[config.mk]
export PLATFORM = ihp-sg13g2
export DESIGN_NAME = ppu_fetch_scheduler
export DESIGN_NICKNAME = d
export VERILOG_FILES = /design/src/rtl/ppu_fetch_scheduler.sv
export SDC_FILE = /design/constraint.sdc
export NUM_CORES = 1
export LEC_CHECK = 0
export ABC_AREA = 1
export BUFFER_PORTS_ARGS = -buffer_cell sg13g2_buf_2
export CAP_MARGIN = 20
export CORE_MARGIN = 24
export CORE_UTILIZATION = 29
export DETAILED_ROUTE_END_ITERATION = 10
export MAX_ROUTING_LAYER = Metal4
export PLACE_DENSITY = 0.62
export SYNTH_ARGS = -nofsm -noshare
export SYNTH_HDL_FRONTEND = slang
export SYNTH_SLANG_ARGS = --single-unit
export TNS_END_PERCENT = 100
[constraint.sdc]
create_clock -name CLOCK_24 -period 1.21 [get_ports CLOCK_24]
set_clock_uncertainty 0.2 [all_clocks]
set_input_delay 0 -clock CLOCK_24 [delete_from_list [all_inputs] [get_ports CLOCK_24]]
set_output_delay 0 -clock CLOCK_24 [all_outputs]
set_load 0.01 [all_outputs]
[src/rtl/ppu_fetch_scheduler.sv]
// Background tile fetch scheduler sharing one VRAM port between the PPU fetch slots and a CPU port.
// Optional macro PPU_SCHED_STALL_CNT_EN adds the 16-bit stall_cnt output.
module ppu_fetch_scheduler #(
  parameter logic [13:0] PT_BASE  = 14'h1000,
  parameter logic [13:0] NT_BASE  = 14'h2000,
  parameter int          H_ACTIVE = 512,
  parameter int          V_ACTIVE = 240
) (
  input  logic        CLOCK_24,
  input  logic        RESET_N,
  input  logic [9:0]  hpos,
  input  logic [9:0]  vpos,
  input  logic        render_en,
  input  logic        cpu_req,
  input  logic        cpu_we,
  input  logic [13:0] cpu_addr,
  input  logic [7:0]  cpu_wdata,
  output logic        cpu_ready,
  output logic        cpu_rvalid,
  output logic [7:0]  cpu_rdata,
  output logic [13:0] vram_addr,
  output logic        vram_we,
  output logic [7:0]  vram_wdata,
  input  logic [7:0]  vram_rdata,
  output logic        tile_valid,
  output logic [7:0]  tile_nt,
  output logic [7:0]  tile_lo,
  output logic [7:0]  tile_hi
`ifdef PPU_SCHED_STALL_CNT_EN
  ,
  output logic [15:0] stall_cnt
`endif
);

  typedef enum logic [2:0] {S_IDLE, S_NT, S_PT_LO, S_PT_HI, S_CPU} state_t;

  localparam logic [9:0] LP_H_ACTIVE = 10'(H_ACTIVE);
  localparam logic [9:0] LP_V_ACTIVE = 10'(V_ACTIVE);

  state_t      r_state;
  logic [7:0]  r_nt;
  logic [7:0]  r_lo;
  logic        r_tile_valid;
  logic [7:0]  r_tile_nt;
  logic [7:0]  r_tile_lo;
  logic [7:0]  r_tile_hi;
  logic        r_rvalid;

  logic        w_win;
  logic [2:0]  w_slot;
  logic [13:0] w_nt_addr;
  logic [13:0] w_pt_lo_addr;
  logic [13:0] w_pt_hi_addr;
  logic        w_fetch_nt;
  logic        w_fetch_lo;
  logic        w_fetch_hi;
  logic        w_fetch;
  logic        w_grant;
  logic [13:0] w_vram_addr;
  logic        w_vram_we;
  logic [7:0]  w_vram_wdata;

  assign w_win  = render_en && (vpos < LP_V_ACTIVE) && (hpos < LP_H_ACTIVE);
  assign w_slot = hpos[2:0];

  // 12-bit table indices zero-extended; the base add wraps modulo 2^14
  assign w_nt_addr    = NT_BASE + {2'b00, vpos[8], hpos[8], vpos[7:3], hpos[7:3]};
  assign w_pt_lo_addr = PT_BASE + {2'b00, r_nt, 1'b0, vpos[2:0]};
  assign w_pt_hi_addr = PT_BASE + {2'b00, r_nt, 1'b1, vpos[2:0]};

  // PT reads only follow an NT read issued at slot 0 of the same tile
  assign w_fetch_nt = RESET_N && w_win && (w_slot == 3'd0);
  assign w_fetch_lo = RESET_N && w_win && (w_slot == 3'd2) && (r_state == S_NT);
  assign w_fetch_hi = RESET_N && w_win && (w_slot == 3'd4) && (r_state == S_PT_LO);
  assign w_fetch    = w_fetch_nt || w_fetch_lo || w_fetch_hi;

  // In the window only slot 6 is a CPU slot; outside it the FSM must have settled to IDLE
  assign w_grant = RESET_N && cpu_req && !w_fetch &&
                   (w_win ? (w_slot == 3'd6) : (r_state == S_IDLE));

  always_comb begin
    w_vram_addr  = 14'h0000;
    w_vram_we    = 1'b0;
    w_vram_wdata = 8'h00;
    if (w_fetch_nt) begin
      w_vram_addr = w_nt_addr;
    end else if (w_fetch_lo) begin
      w_vram_addr = w_pt_lo_addr;
    end else if (w_fetch_hi) begin
      w_vram_addr = w_pt_hi_addr;
    end else if (w_grant) begin
      w_vram_addr  = cpu_addr;
      w_vram_we    = cpu_we;
      w_vram_wdata = cpu_wdata;
    end
  end

  always_ff @(posedge CLOCK_24) begin
    if (!RESET_N) begin
      r_state      <= S_IDLE;
      r_tile_valid <= 1'b0;
      r_tile_nt    <= 8'h00;
      r_tile_lo    <= 8'h00;
      r_tile_hi    <= 8'h00;
      r_rvalid     <= 1'b0;
    end else begin
      r_tile_valid <= 1'b0;
      r_rvalid     <= w_grant && !cpu_we;
      if (!w_win) begin
        r_state <= S_IDLE;
      end else begin
        case (w_slot)
          3'd0: r_state <= S_NT;
          3'd2: if (r_state == S_NT)    r_state <= S_PT_LO;
          3'd4: if (r_state == S_PT_LO) r_state <= S_PT_HI;
          3'd5: if (r_state == S_PT_HI) begin
            r_tile_nt    <= r_nt;
            r_tile_lo    <= r_lo;
            r_tile_hi    <= vram_rdata;
            r_tile_valid <= 1'b1;
          end
          3'd6: if (r_state == S_PT_HI) r_state <= S_CPU;
          default: ;
        endcase
      end
    end
  end

  always_ff @(posedge CLOCK_24) begin
    if (w_win && (w_slot == 3'd1) && (r_state == S_NT))    r_nt <= vram_rdata;
    if (w_win && (w_slot == 3'd3) && (r_state == S_PT_LO)) r_lo <= vram_rdata;
  end

`ifdef PPU_SCHED_STALL_CNT_EN
  logic [15:0] r_stall;

  always_ff @(posedge CLOCK_24) begin
    if (!RESET_N) begin
      r_stall <= 16'h0000;
    end else if (cpu_req && !w_grant && (r_stall != 16'hFFFF)) begin
      r_stall <= r_stall + 16'h0001;
    end
  end

  assign stall_cnt = RESET_N ? r_stall : 16'h0000;
`endif

  // Outputs read zero throughout reset, so a read return in flight is never seen
  assign cpu_ready  = w_grant;
  assign cpu_rvalid = RESET_N && r_rvalid;
  assign cpu_rdata  = (RESET_N && r_rvalid) ? vram_rdata : 8'h00;
  assign vram_addr  = w_vram_addr;
  assign vram_we    = w_vram_we;
  assign vram_wdata = w_vram_wdata;
  assign tile_valid = RESET_N && r_tile_valid;
  assign tile_nt    = RESET_N ? r_tile_nt : 8'h00;
  assign tile_lo    = RESET_N ? r_tile_lo : 8'h00;
  assign tile_hi    = RESET_N ? r_tile_hi : 8'h00;

endmodule

==> Word level (Yosys, flattened, before mapping) <==
Cells that the tools add are included.
{ "word_totals": {"register_bits": 45, "in_bits": 55, "output_inout_bits": 58, "word_cells": 76} }
{ "classes": {"n_addsub": 3, "magnitude_cmp": 2, "eq_ne": 12, "muxes": 22, "reduce_logical": 29} }
{ "op_table": {"columns": ["operator", "n"], "rows": [
  ["$mux W8", 8],
  ["$mux W14", 4],
  ["$add A13 B12 Y14 const A", 2],
  ["$logic_and A1 B1 Y1", 18],
  ["$add A14 B12 Y14 const A", 1],
  ["$eq A3 B2 Y1 const B", 4],
  ["$pmux W3 S4", 1],
  ["$lt A10 B10 Y1 const B", 1],
  ["$lt A10 B8 Y1 const B", 1],
  ["$eq A3 B3 Y1 const B", 3],
  ["$mux W3", 3],
  ["$eq A3 B1 Y1 const B", 2],
  ["$logic_not A3 Y1", 2],
  ["$mux W1", 6],
  ["$ne A2 B1 Y1 const B", 3],
  ["$reduce_and A3 Y1", 2],
  ["$reduce_and A4 Y1", 1],
  ["$reduce_bool A4 Y1", 1],
  ["$logic_not A1 Y1", 2],
  ["$logic_or A1 B1 Y1", 2],
  ["$reduce_and A2 Y1", 1]
]} }

==> Depth between registers and ports, before layout <==
Gate-level depths: netlist (run 1).
{ "depth": {"ltp_word": 15, "mapped_depth": 10, "mapped_depth_nobuf": 9} }

==> Worst setup path before layout (run 1) <==
OpenSTA, ideal clock, no wires.
{ "synth_path": {"path_kind": "reg-to-reg", "from": "reg r_state[0]", "to": "reg r_nt[0]", "setup_ns": 0.127, "arrival_time_ns": 0.757, "required_time_ns": 0.883, "slack_ns": 0.126, "stages_incl_launch_ff": 7, "path_buffers": 2, "synth_period_minus_slack_ns": 1.084, "path_cell_list": "dfrbpq_1 -> inv_1 -> nor3_1 -> nand4_1 -> buf_2 -> buf_4 -> o21ai_1"} }
{ "synth_via": {"elab_chain_len": 2} }
{ "synth_rtl": {"columns": ["item", "line", "text"], "rows": [
  ["from (decl)", "40", "state_t r_state;"],
  ["from (signal assigned)", "100", "r_state <= S_IDLE;"],
  ["from (signal assigned)", "110", "r_state <= S_IDLE;"],
  ["from (signal assigned)", "113", "3'd0: r_state <= S_NT;"],
  ["$eq A3 B1 Y1", "130", "if (w_win && (w_slot == 3'd1) && (r_state == S_NT)) r_nt <= vram_rdata;"],
  ["$logic_and A1 B1 Y1", "130", null],
  ["to (signal assigned)", "130", null],
  ["to (decl)", "41", "logic [7:0] r_nt;"]
]} }
No other way between the ends.
A chain may end at the register's enable or synchronous reset.

==> Final worst setup path (run 1) <==
{ "layout_path": {"from": "reg r_state[2]", "to": "reg r_nt[5]"} }
Same word-level chain as after synthesis.

==> impl_metrics.ini, run 1 <==
[timing]
drv_fanout = 0
max_slew.worst_pin.slew_ps = 279
max_slew_margin = 0.889
rsz0062_at_grt = true
setup_viol = 57
period_minus_slack_ps = 1400
final.setup.worst_slack_ps = -186
finalHoldViolations = 4
hold_ws_ps = -230
fin_crit_sh = 1.15
max_freq_mhz = 716
fin_setup_tns_ps = -4510
slew_violations = 0

[place]
portBuffers = 112
hpwl_um = 10600
dp.cells = 548
post-place-ws_ps = -112
gp_congestion = 0.764

[final_layout]
fin_cells = 601
area_growth_syn_to_layout_pct = 50.1
layout-drive-gt1-share = 0.354
n_fill_cell = 1008
diodes = 0
finish.utilization = 0.453
final_nets = 655

[route]
drc = 0
wl_um = 13300
vias = 2781
detail_route.wl_per_cell_um = 22.1
drtIter0Drc = 106
firstDrtPassIters = 4
via_per_inst = 4.63
ant_nets = 0

[floorplan]
die_area_um2 = 31600
row_count = 33
die_y_um = 178
nWellTaps = 0
initial_core_util = 0.302
die_x_um = 178
io_pins = 113
core_um2 = 16200

[power_and_ir_drop]
p_int_mw = 2.40
p_sw_uw = 475
ir_drop_v = 0.00839
pwr-share-clk = 0.212
swShare = 0.165
power_frac_comb = 0.102
seqPwrFrac = 0.686
p_leak_nw = 596
p_per_area_nw_per_um2 = 393

[logic_synthesis]
syn_avg_cell_area_um2 = 13.0
yosysWarnings = 1
syn_inst = 374
ys_ff_latch = 45
synth.distinct_cells = 23
synth_seq_area_share = 0.452
syn-cell-area_um2 = 4880

[grt]
grt_pass1_vias = 2966
antenna_found_initial = 0
grt_pass1_wl_um = 19300
grt_max_degree = 9
grt_usage = 0.0772
gr-total-overflow = 0

[critical_path]
crit_type = register to register
crit_fanout = 8
r2r_cells = 7
cp_slowest_cell = dfrbpq_2
crit_top_cell = buf_2
r2r_start = r_state[2]$_SDFFE_PN0P_
regToRegSetupSlack_ps = -190
max_stage_delay_ps = 200
cp.arrival_ps = 1300
critical_path_required_ps = 1110
r2r_end = r_nt[5]$_DFFE_PP_
endpoint_kind = register
start_kind = register
path_cells = buf_2 > nor3_2 > buf_1 > nand4_1 > buf_2 > buf_2 > o21ai_1

[worst_hold_path]
hold_depth = 3
holdCritPathClass = input port to register
hp-start = hpos[2]
hold_path_end = r_tile_valid$_SDFF_PN0_

[status]
outcome = finished with violations
violations = negative hold slack, negative setup slack

[clock_network]
htreeDepth = 3
path_clk_slew_ps = 50
insertion_delay_ps = 230
cts-buffers-inserted = 9
clockBufferDepth = 2
cts_root_buf = buf_4
cts_sinks = 45
cts_tree = built

[job]
cap_viol_max_count = 0
==> power groups by stage <==
stage | combinational (mW) | clock, mW | sequential [mW]
final | 0.293 | 0.611 | 1.97
after global placement | 0.239 | 0 | 2.00
after CTS | 0.284 | 0.628 | 1.97
after global routing | 0.322 | 0.690 | 1.97
after floorplan | 0.122 | 0 | 2.00
after detailed placement | 0.242 | 0 | 2.00
==> repair_timing <==
action / 4_1_cts / 5_1_grt
endpoints found under the hold margin: 37 / 8
endpoints found under the setup margin: 45 / 66
hold buffers: 15 / 1
pin swaps: 23 / 14
gates cloned: 0 / 0
gates resized for setup: 29 / 49
setup buffers: 20 / 9
==> synthesized netlist by cell type, drive strengths merged <==
master	number	share of area
inv	70	0.078
nand2	69	0.11
nor2	50	0.079
dfrbpq	45	0.45
a21oi	34	0.064
nor2b	31	0.064
o21ai	26	0.048
nand3	20	0.037
buf	18	0.048
nor3	6	0.014
nand4	2	0.0045
a22oi	1	0.0022
nand2b	1	0.0019
tiehi	1	0.0015
==> state kept, by name, summed over array words and instances, names as in the netlist <==
name	count
r_lo	8
r_state	3
r_tile_valid	1
r_tile_nt	8
r_rvalid	1
r_tile_hi	8
r_tile_lo	8
r_nt	8
==> cell type report <==
cell class	instances	area, um^2	share of cell area
sequential	45	2210	0.302
inverter	70	401	0.0547
clock buffer	9	131	0.0178
clock inverter	3	16.3	0.00223
tie	45	327	0.0446
timing repair buffer	189	2030	0.278
multi-input combinational	240	2210	0.301
==> placed cells by master, fill, tap and decap left out, drive strengths merged <==
cell type,synthesis,layout
a21oi,34,34
a22oi,1,1
buf,18,183
dfrbpq,45,45
dlygate4sd3,0,15
inv,70,73
nand2,69,69
nand2b,1,1
nand3,20,20
nand4,2,2
nor2,50,50
nor2b,31,31
nor3,6,6
o21ai,26,26
tiehi,1,45
==> through the flow <==
step,total power [mW],instance area [um^2]
final,2.88,7320
after global routing,2.98,7320
after floorplan,2.12,5200
after global placement,2.24,6300
after CTS,2.88,6960
after detailed placement,2.24,6300
==> logic make-up after synthesis <==
family	share of synthesized area
other	0.00149
buffers and inverters	0.126
AOI/OAI and AO/OA	0.115
DFF	0.452
and+or+nand+nor	0.306
==> critical path: cells and delay by family (launching register included) <==
family	cells	cell delay [ps]
buffers and inverters	4	470
AND/OR/NAND/NOR	2	290
flip-flops	1	200
AO/OA/AOI/OAI	1	100
==> worst max path at each step <==
stage / endpoint / startpoint
floorplan: r_nt[0]$_DFFE_PP_ / r_state[0]$_SDFFE_PN0P_
global placement: r_nt[6]$_DFFE_PP_ / r_state[0]$_SDFFE_PN0P_
detailed placement: r_nt[5]$_DFFE_PP_ / r_state[0]$_SDFFE_PN0P_
CTS: vram_addr[10] / r_state[2]$_SDFFE_PN0P_
global route: vram_addr[1] / r_state[2]$_SDFFE_PN0P_
finish: r_nt[5]$_DFFE_PP_ / r_state[2]$_SDFFE_PN0P_
==> routing by layer <==
| layer | wire (um) | track usage |
|---|---|---|
| Metal2 | 6520 | 0.127 |
| Metal3 | 6540 | 0.0982 |
| Metal4 | 203 | 0 |
| Metal5 | 0 | - |
Power figures use the tool's default switching activity.
==> run 2, diff against run 1 <==
--- a/config.mk
+++ b/config.mk
@@ -14,3 +14,3 @@
 export MAX_ROUTING_LAYER = Metal4
-export PLACE_DENSITY = 0.62
+export PLACE_DENSITY = 0.64
 export SYNTH_ARGS = -nofsm -noshare
==> constraint.sdc (replaced) <==
create_clock -name CLOCK_24 -period 1.25 [get_ports CLOCK_24]
set_clock_uncertainty 0.2 [all_clocks]
set_input_delay 0.25 -clock CLOCK_24 [delete_from_list [all_inputs] [get_ports CLOCK_24]]
set_output_delay 0.25 -clock CLOCK_24 [all_outputs]
set_load 0.01 [all_outputs]
==> run 2 against run 1 <==
  * Combinational power increased by 8.5%
  * Cell count increased by 2.0%
  * Total power decreased by 1.5%
  * The run ends with negative setup slack unresolved
  * Clock power decreased by 1%
  * Sequential power decreased by 3%
  * Die area unchanged
  * Critical endpoint is now vram_addr[6]
  * Non-clock buffer count increased by 12
==> impl_metrics.ini, run 2 (synthesized netlist as in run 1, its figures left out) <==
[route]
wl_metal2_um = 6800
metal4WireLength_um = 62
vias = 2809
firstDrtPassIters = 4
drtIter0Drc = 96
via_per_inst = 4.58
wl_um = 13600
detail_route.wl_per_cell_um = 22.2
ant_nets = 0
drc = 0
dr_wl_metal3_um = 6750

[final_layout]
diodes = 0
fin_cells = 613
mostFrequentLayoutCells = 114 x buf_2, 69 x inv_1, 45 x tiehi
area_growth_syn_to_layout_pct = 56.5
finish.utilization = 0.472
layout-drive-gt1-share = 0.395
final_common_cell = buf_2
final_nets = 667

[timing]
slew_violations = 0
drv_fanout = 0
max_freq_mhz = 620
fin_crit_sh = 1.29
max_slew_margin = 0.929
period_minus_slack_ps = 1610
final.setup.worst_slack_ps = -364
finalHoldViolations = 0
setup_viol = 35
max_slew.worst_pin.slew_ps = 178
rsz0062_at_grt = true

[power_and_ir_drop]
p_sw_uw = 483
p_leak_nw = 581
p_per_area_nw_per_um2 = 371
p_int_mw = 2.35
ir_drop_v = 0.00855
swShare = 0.171
pwr-share-clk = 0.214
seqPwrFrac = 0.674
power_frac_comb = 0.112

[clock_network]
cts-buffers-inserted = 9
htreeDepth = 3
cts_sinks = 45
cts_root_buf = buf_4
cts_tree = built
insertion_delay_ps = 240
path_clk_slew_ps = 50
clockBufferDepth = 2

[grt]
grt_max_degree = 9
grt_pass1_wl_um = 20200
gr-total-overflow = 0
antenna_found_initial = 0
grt_usage = 0.0803
grt_pass1_vias = 3114

[status]
violations = negative setup slack
outcome = finished with violations

[critical_path]
critPathLaunch = r_state[0]$_SDFFE_PN0P_
crit_type = register to output pin
crit_fanout = 7
r2r_start = r_state[0]$_SDFFE_PN0P_
regToRegSetupSlack_ps = -60
endpoint_kind = output pin
critical_path_required_ps = 800
start_kind = register
cp.arrival_ps = 1160

[floorplan]
die_y_um = 178
initial_core_util = 0.302
io_pins = 113
row_count = 33
core_um2 = 16200
die_area_um2 = 31600
die_x_um = 178
nWellTaps = 0

[place]
gp_congestion = 0.771
dp.cells = 587
hpwl_um = 11100
portBuffers = 112

[worst_hold_path]
hp-start = vram_rdata[0]
holdCritPathClass = input port to register

[job]
cap_viol_max_count = 0
## run 2: critical path: stages (launching register included)
cell	delay (ps)
dfrbpq_2	210
nor2_2	90
nand2_2	80
inv_2	40
nand2_2	50
nand2_2	50
nand2_2	80
buf_8	110
nor2b_2	60
nor2_2	50
nand2_2	40
buf_2	90
## run 2: repair_timing
action                                  CTS  global route
pin swaps                                 8            16
endpoints found under the setup margin   71            91
endpoints found under the hold margin     2             2
hold buffers                              2             2
setup buffers                             3             7
resized for setup                        27            74
## run 2: power groups by stage
stage	clock, mW	sequential (mW)	combinational, mW
CTS	0.618	1.91	0.274
floorplan	0	1.93	0.121
finish	0.605	1.91	0.318
detailed placement	0	1.93	0.256
global route	0.676	1.91	0.346
global placement	0	1.93	0.251
## run 2: layout make-up
type	instances	area [um^2]
repair buffers	201	2300
inverters	70	403
clock buffers	9	131
multi-input cells	240	2250
fillers	1004	8530
clock inverters	3	16.3
flip-flops and latches	45	2210
tie cells	45	327
## run 2: stage by stage
stage / setup slack [ps] / instance area, um^2 / TNS, ps / power [mW] / hold slack (ps)
2_1_floorplan: -123 / 5230 / -2650 / 2.05 / 65.9
3_3_place_gp: -250 / 6780 / -13600 / 2.19 / 74.9
3_5_place_dp: -305 / 6780 / -15130 / 2.19 / 80.6
4_1_cts: -346 / 7110 / -7850 / 2.80 / 0.294
5_1_grt: -472 / 7640 / -12860 / 2.93 / 8.64
6_report: -364 / 7640 / -8170 / 2.83 / 10.7
## run 2: metal layers
layer / vias to the layer above / share of wire / GRT usage
Metal5: - / 0 / -
Metal4: 0 / 0.0046 / 0
Metal3: 24 / 0.50 / 0.102
Metal2: 1172 / 0.50 / 0.133
Metal1: 1613 / - / -
## run 2: worst paths after layout
| kind | to | cells after the start |
|---|---|---|
| max | vram_addr[6] | 11 |
| min | r_lo[0]$_DFFE_PP_ | 3 |
| max reg2reg | r_state[2]$_SDFFE_PN0P_ | 11 |
| min reg2reg | r_lo[5]$_DFFE_PP_ | 2 |
==> run 3, diff against run 2 <==
Settings changed: BUFFER_PORTS_ARGS -buffer_cell sg13g2_buf_2 to unset, DONT_BUFFER_PORTS set to 1, PLACE_DENSITY 0.64 to 0.56.
==> run 3 against run 2 <==
  * The run still ends with negative setup slack unresolved
  * Global-route usage down 0.76 points
  * Sequential share of layout area up 3.4 points
  * Final area down 10%
  * Utilization down 4.9 points
  * Non-clock buffer count down 99
  * Hold slack better by 19 ps
  * First-iteration DRC count down 19%
  * Wire length down 8.5%
  * Flip-flop and latch count unchanged
  * Largest power group unchanged
==> impl_metrics.ini, run 3 (synthesized netlist as in run 1, its figures left out) <==
[power_and_ir_drop]
pwr-share-clk = 0.221
power_frac_comb = 0.073
ir_drop_v = 0.00304
p_sw_uw = 439
p_leak_nw = 617
p_per_area_nw_per_um2 = 396
seqPwrFrac = 0.706
p_int_mw = 2.27
swShare = 0.162

[grt]
grt_pass1_vias = 2661
grt_pass1_wl_um = 18000
grt_usage = 0.0726
grt_max_degree = 31
gr-total-overflow = 0
antenna_found_initial = 0

[critical_path]
critical_path_required_ps = 800
start_kind = register
crit_fanout = 5
endpoint_kind = output pin
crit_type = register to output pin
max_stage_delay_ps = 210
crit_top_cell = nand2_2
cp.arrival_ps = 1080
cp_slowest_cell = dfrbpq_2
path_cells = nor2_2 > nand2_2 > o21ai_1 > buf_2 > nand2_2 > buf_8 > nor2b_2

[place]
portBuffers = 0
gp_congestion = 0.791
hpwl_um = 9600
post-place-ws_ps = -188

[floorplan]
die_area_um2 = 31600
row_count = 33
nWellTaps = 0
io_pins = 113
initial_core_util = 0.302
die_y_um = 178
core_um2 = 16200
die_x_um = 178

[timing]
slew_violations = 0
hold_ws_ps = 29.5
fin_crit_sh = 1.22
max_freq_mhz = 655
max_slew_margin = 0.934
final.setup.worst_slack_ps = -277
drv_fanout = 0
period_minus_slack_ps = 1530
max_slew.worst_pin.slew_ps = 166
finalHoldViolations = 0
rsz0062_at_grt = true
setup_viol = 48

[final_layout]
final_common_cell = inv_1
layout-drive-gt1-share = 0.315
mostFrequentLayoutCells = 66 x inv_1, 45 x tiehi, 43 x buf_1
area_growth_syn_to_layout_pct = 40.2
n_fill_cell = 1046
final_nets = 568
diodes = 0

[route]
wl_um = 12500
vias = 2541
drtIter0Drc = 78
ant_nets = 0
firstDrtPassIters = 4
drc = 0
via_per_inst = 4.94
detail_route.wl_per_cell_um = 24.2

[clock_network]
cts_sinks = 45
htreeDepth = 3
insertion_delay_ps = 230
cts_root_buf = buf_4
clockBufferDepth = 2
cts-buffers-inserted = 9
path_clk_slew_ps = 50
cts_tree = built

[worst_hold_path]
holdCritPathClass = input port to register

[status]
outcome = finished with violations
violations = negative setup slack

[job]
cap_viol_max_count = 0
[run 3: area by class of cell]
class                           instances  area, um^2  area share
Sequential cell                        45        2210       0.323
Timing Repair Buffer                  102        1380       0.202
Multi-Input combinational cell        240        2360       0.345
Clock buffer                            9         131      0.0191
Tie cell                               45         327      0.0478
Clock inverter                          3        16.3     0.00239
Inverter                               70         415      0.0608
[run 3: stage by stage]
step / instances / TNS, ps / power [mW] / area, um^2 / utilization
2_1_floorplan: 418 / -2650 / 2.05 / 5230 / -
3_3_place_gp: 464 / -5090 / 2.07 / 5630 / 0.348
3_5_place_dp: 464 / -6040 / 2.07 / 5630 / 0.348
4_1_cts: 503 / -6940 / 2.72 / 6380 / 0.395
5_1_grt: 514 / -11290 / 2.81 / 6840 / 0.423
6_report: 514 / -6550 / 2.71 / 6840 / 0.423
[run 3: worst paths after layout]
path / endpoint / slack [ps] / cells after the start / startpoint
worst max-delay path: vram_wdata[1] / -280 / 7 / r_state[0]$_SDFFE_PN0P_
worst min-delay path: r_tile_valid$_SDFF_PN0_ / 30 / 3 / RESET_N
worst max register to register: r_nt[5]$_DFFE_PP_ / -50 / 8 / r_state[0]$_SDFFE_PN0P_
worst min register to register: r_tile_lo[2]$_SDFFE_PN0P_ / 90 / 2 / r_tile_lo[2]$_SDFFE_PN0P_
[run 3: layer usage]
metal	track usage	vias to the layer above	wire length, um
Metal5	-	-	0
Metal3	0.0959	39	6230
Metal4	0	0	118
Metal2	0.115	1087	6110
Metal1	-	1415	-
[run 3: worst max-delay path: cells and delay by family, from the launching register on]
kind | cells | cell delay (ps)
DFF | 1 | 210
AOI/OAI and AO/OA | 1 | 50
buffers and inverters | 2 | 250
and+or+nand+nor | 4 | 340
[run 3: repair_timing]
| item | 4_1_cts | 5_1_grt |
|---|---|---|
| gates resized for setup | 52 | 79 |
| hold endpoints to repair | 38 | 0 |
| setup buffers | 9 | 10 |
| hold buffers | 18 | 0 |
| setup endpoints to repair | 42 | 73 |
| pin swaps | 14 | 16 |
[run 3: power groups by stage]
stage	sequential [mW]	clock [mW]	combinational [mW]
6_report	1.91	0.597	0.199
5_1_grt	1.91	0.681	0.218
4_1_cts	1.91	0.625	0.186
3_5_place_dp	1.93	0	0.136
3_3_place_gp	1.93	0	0.135
2_1_floorplan	1.93	0	0.121
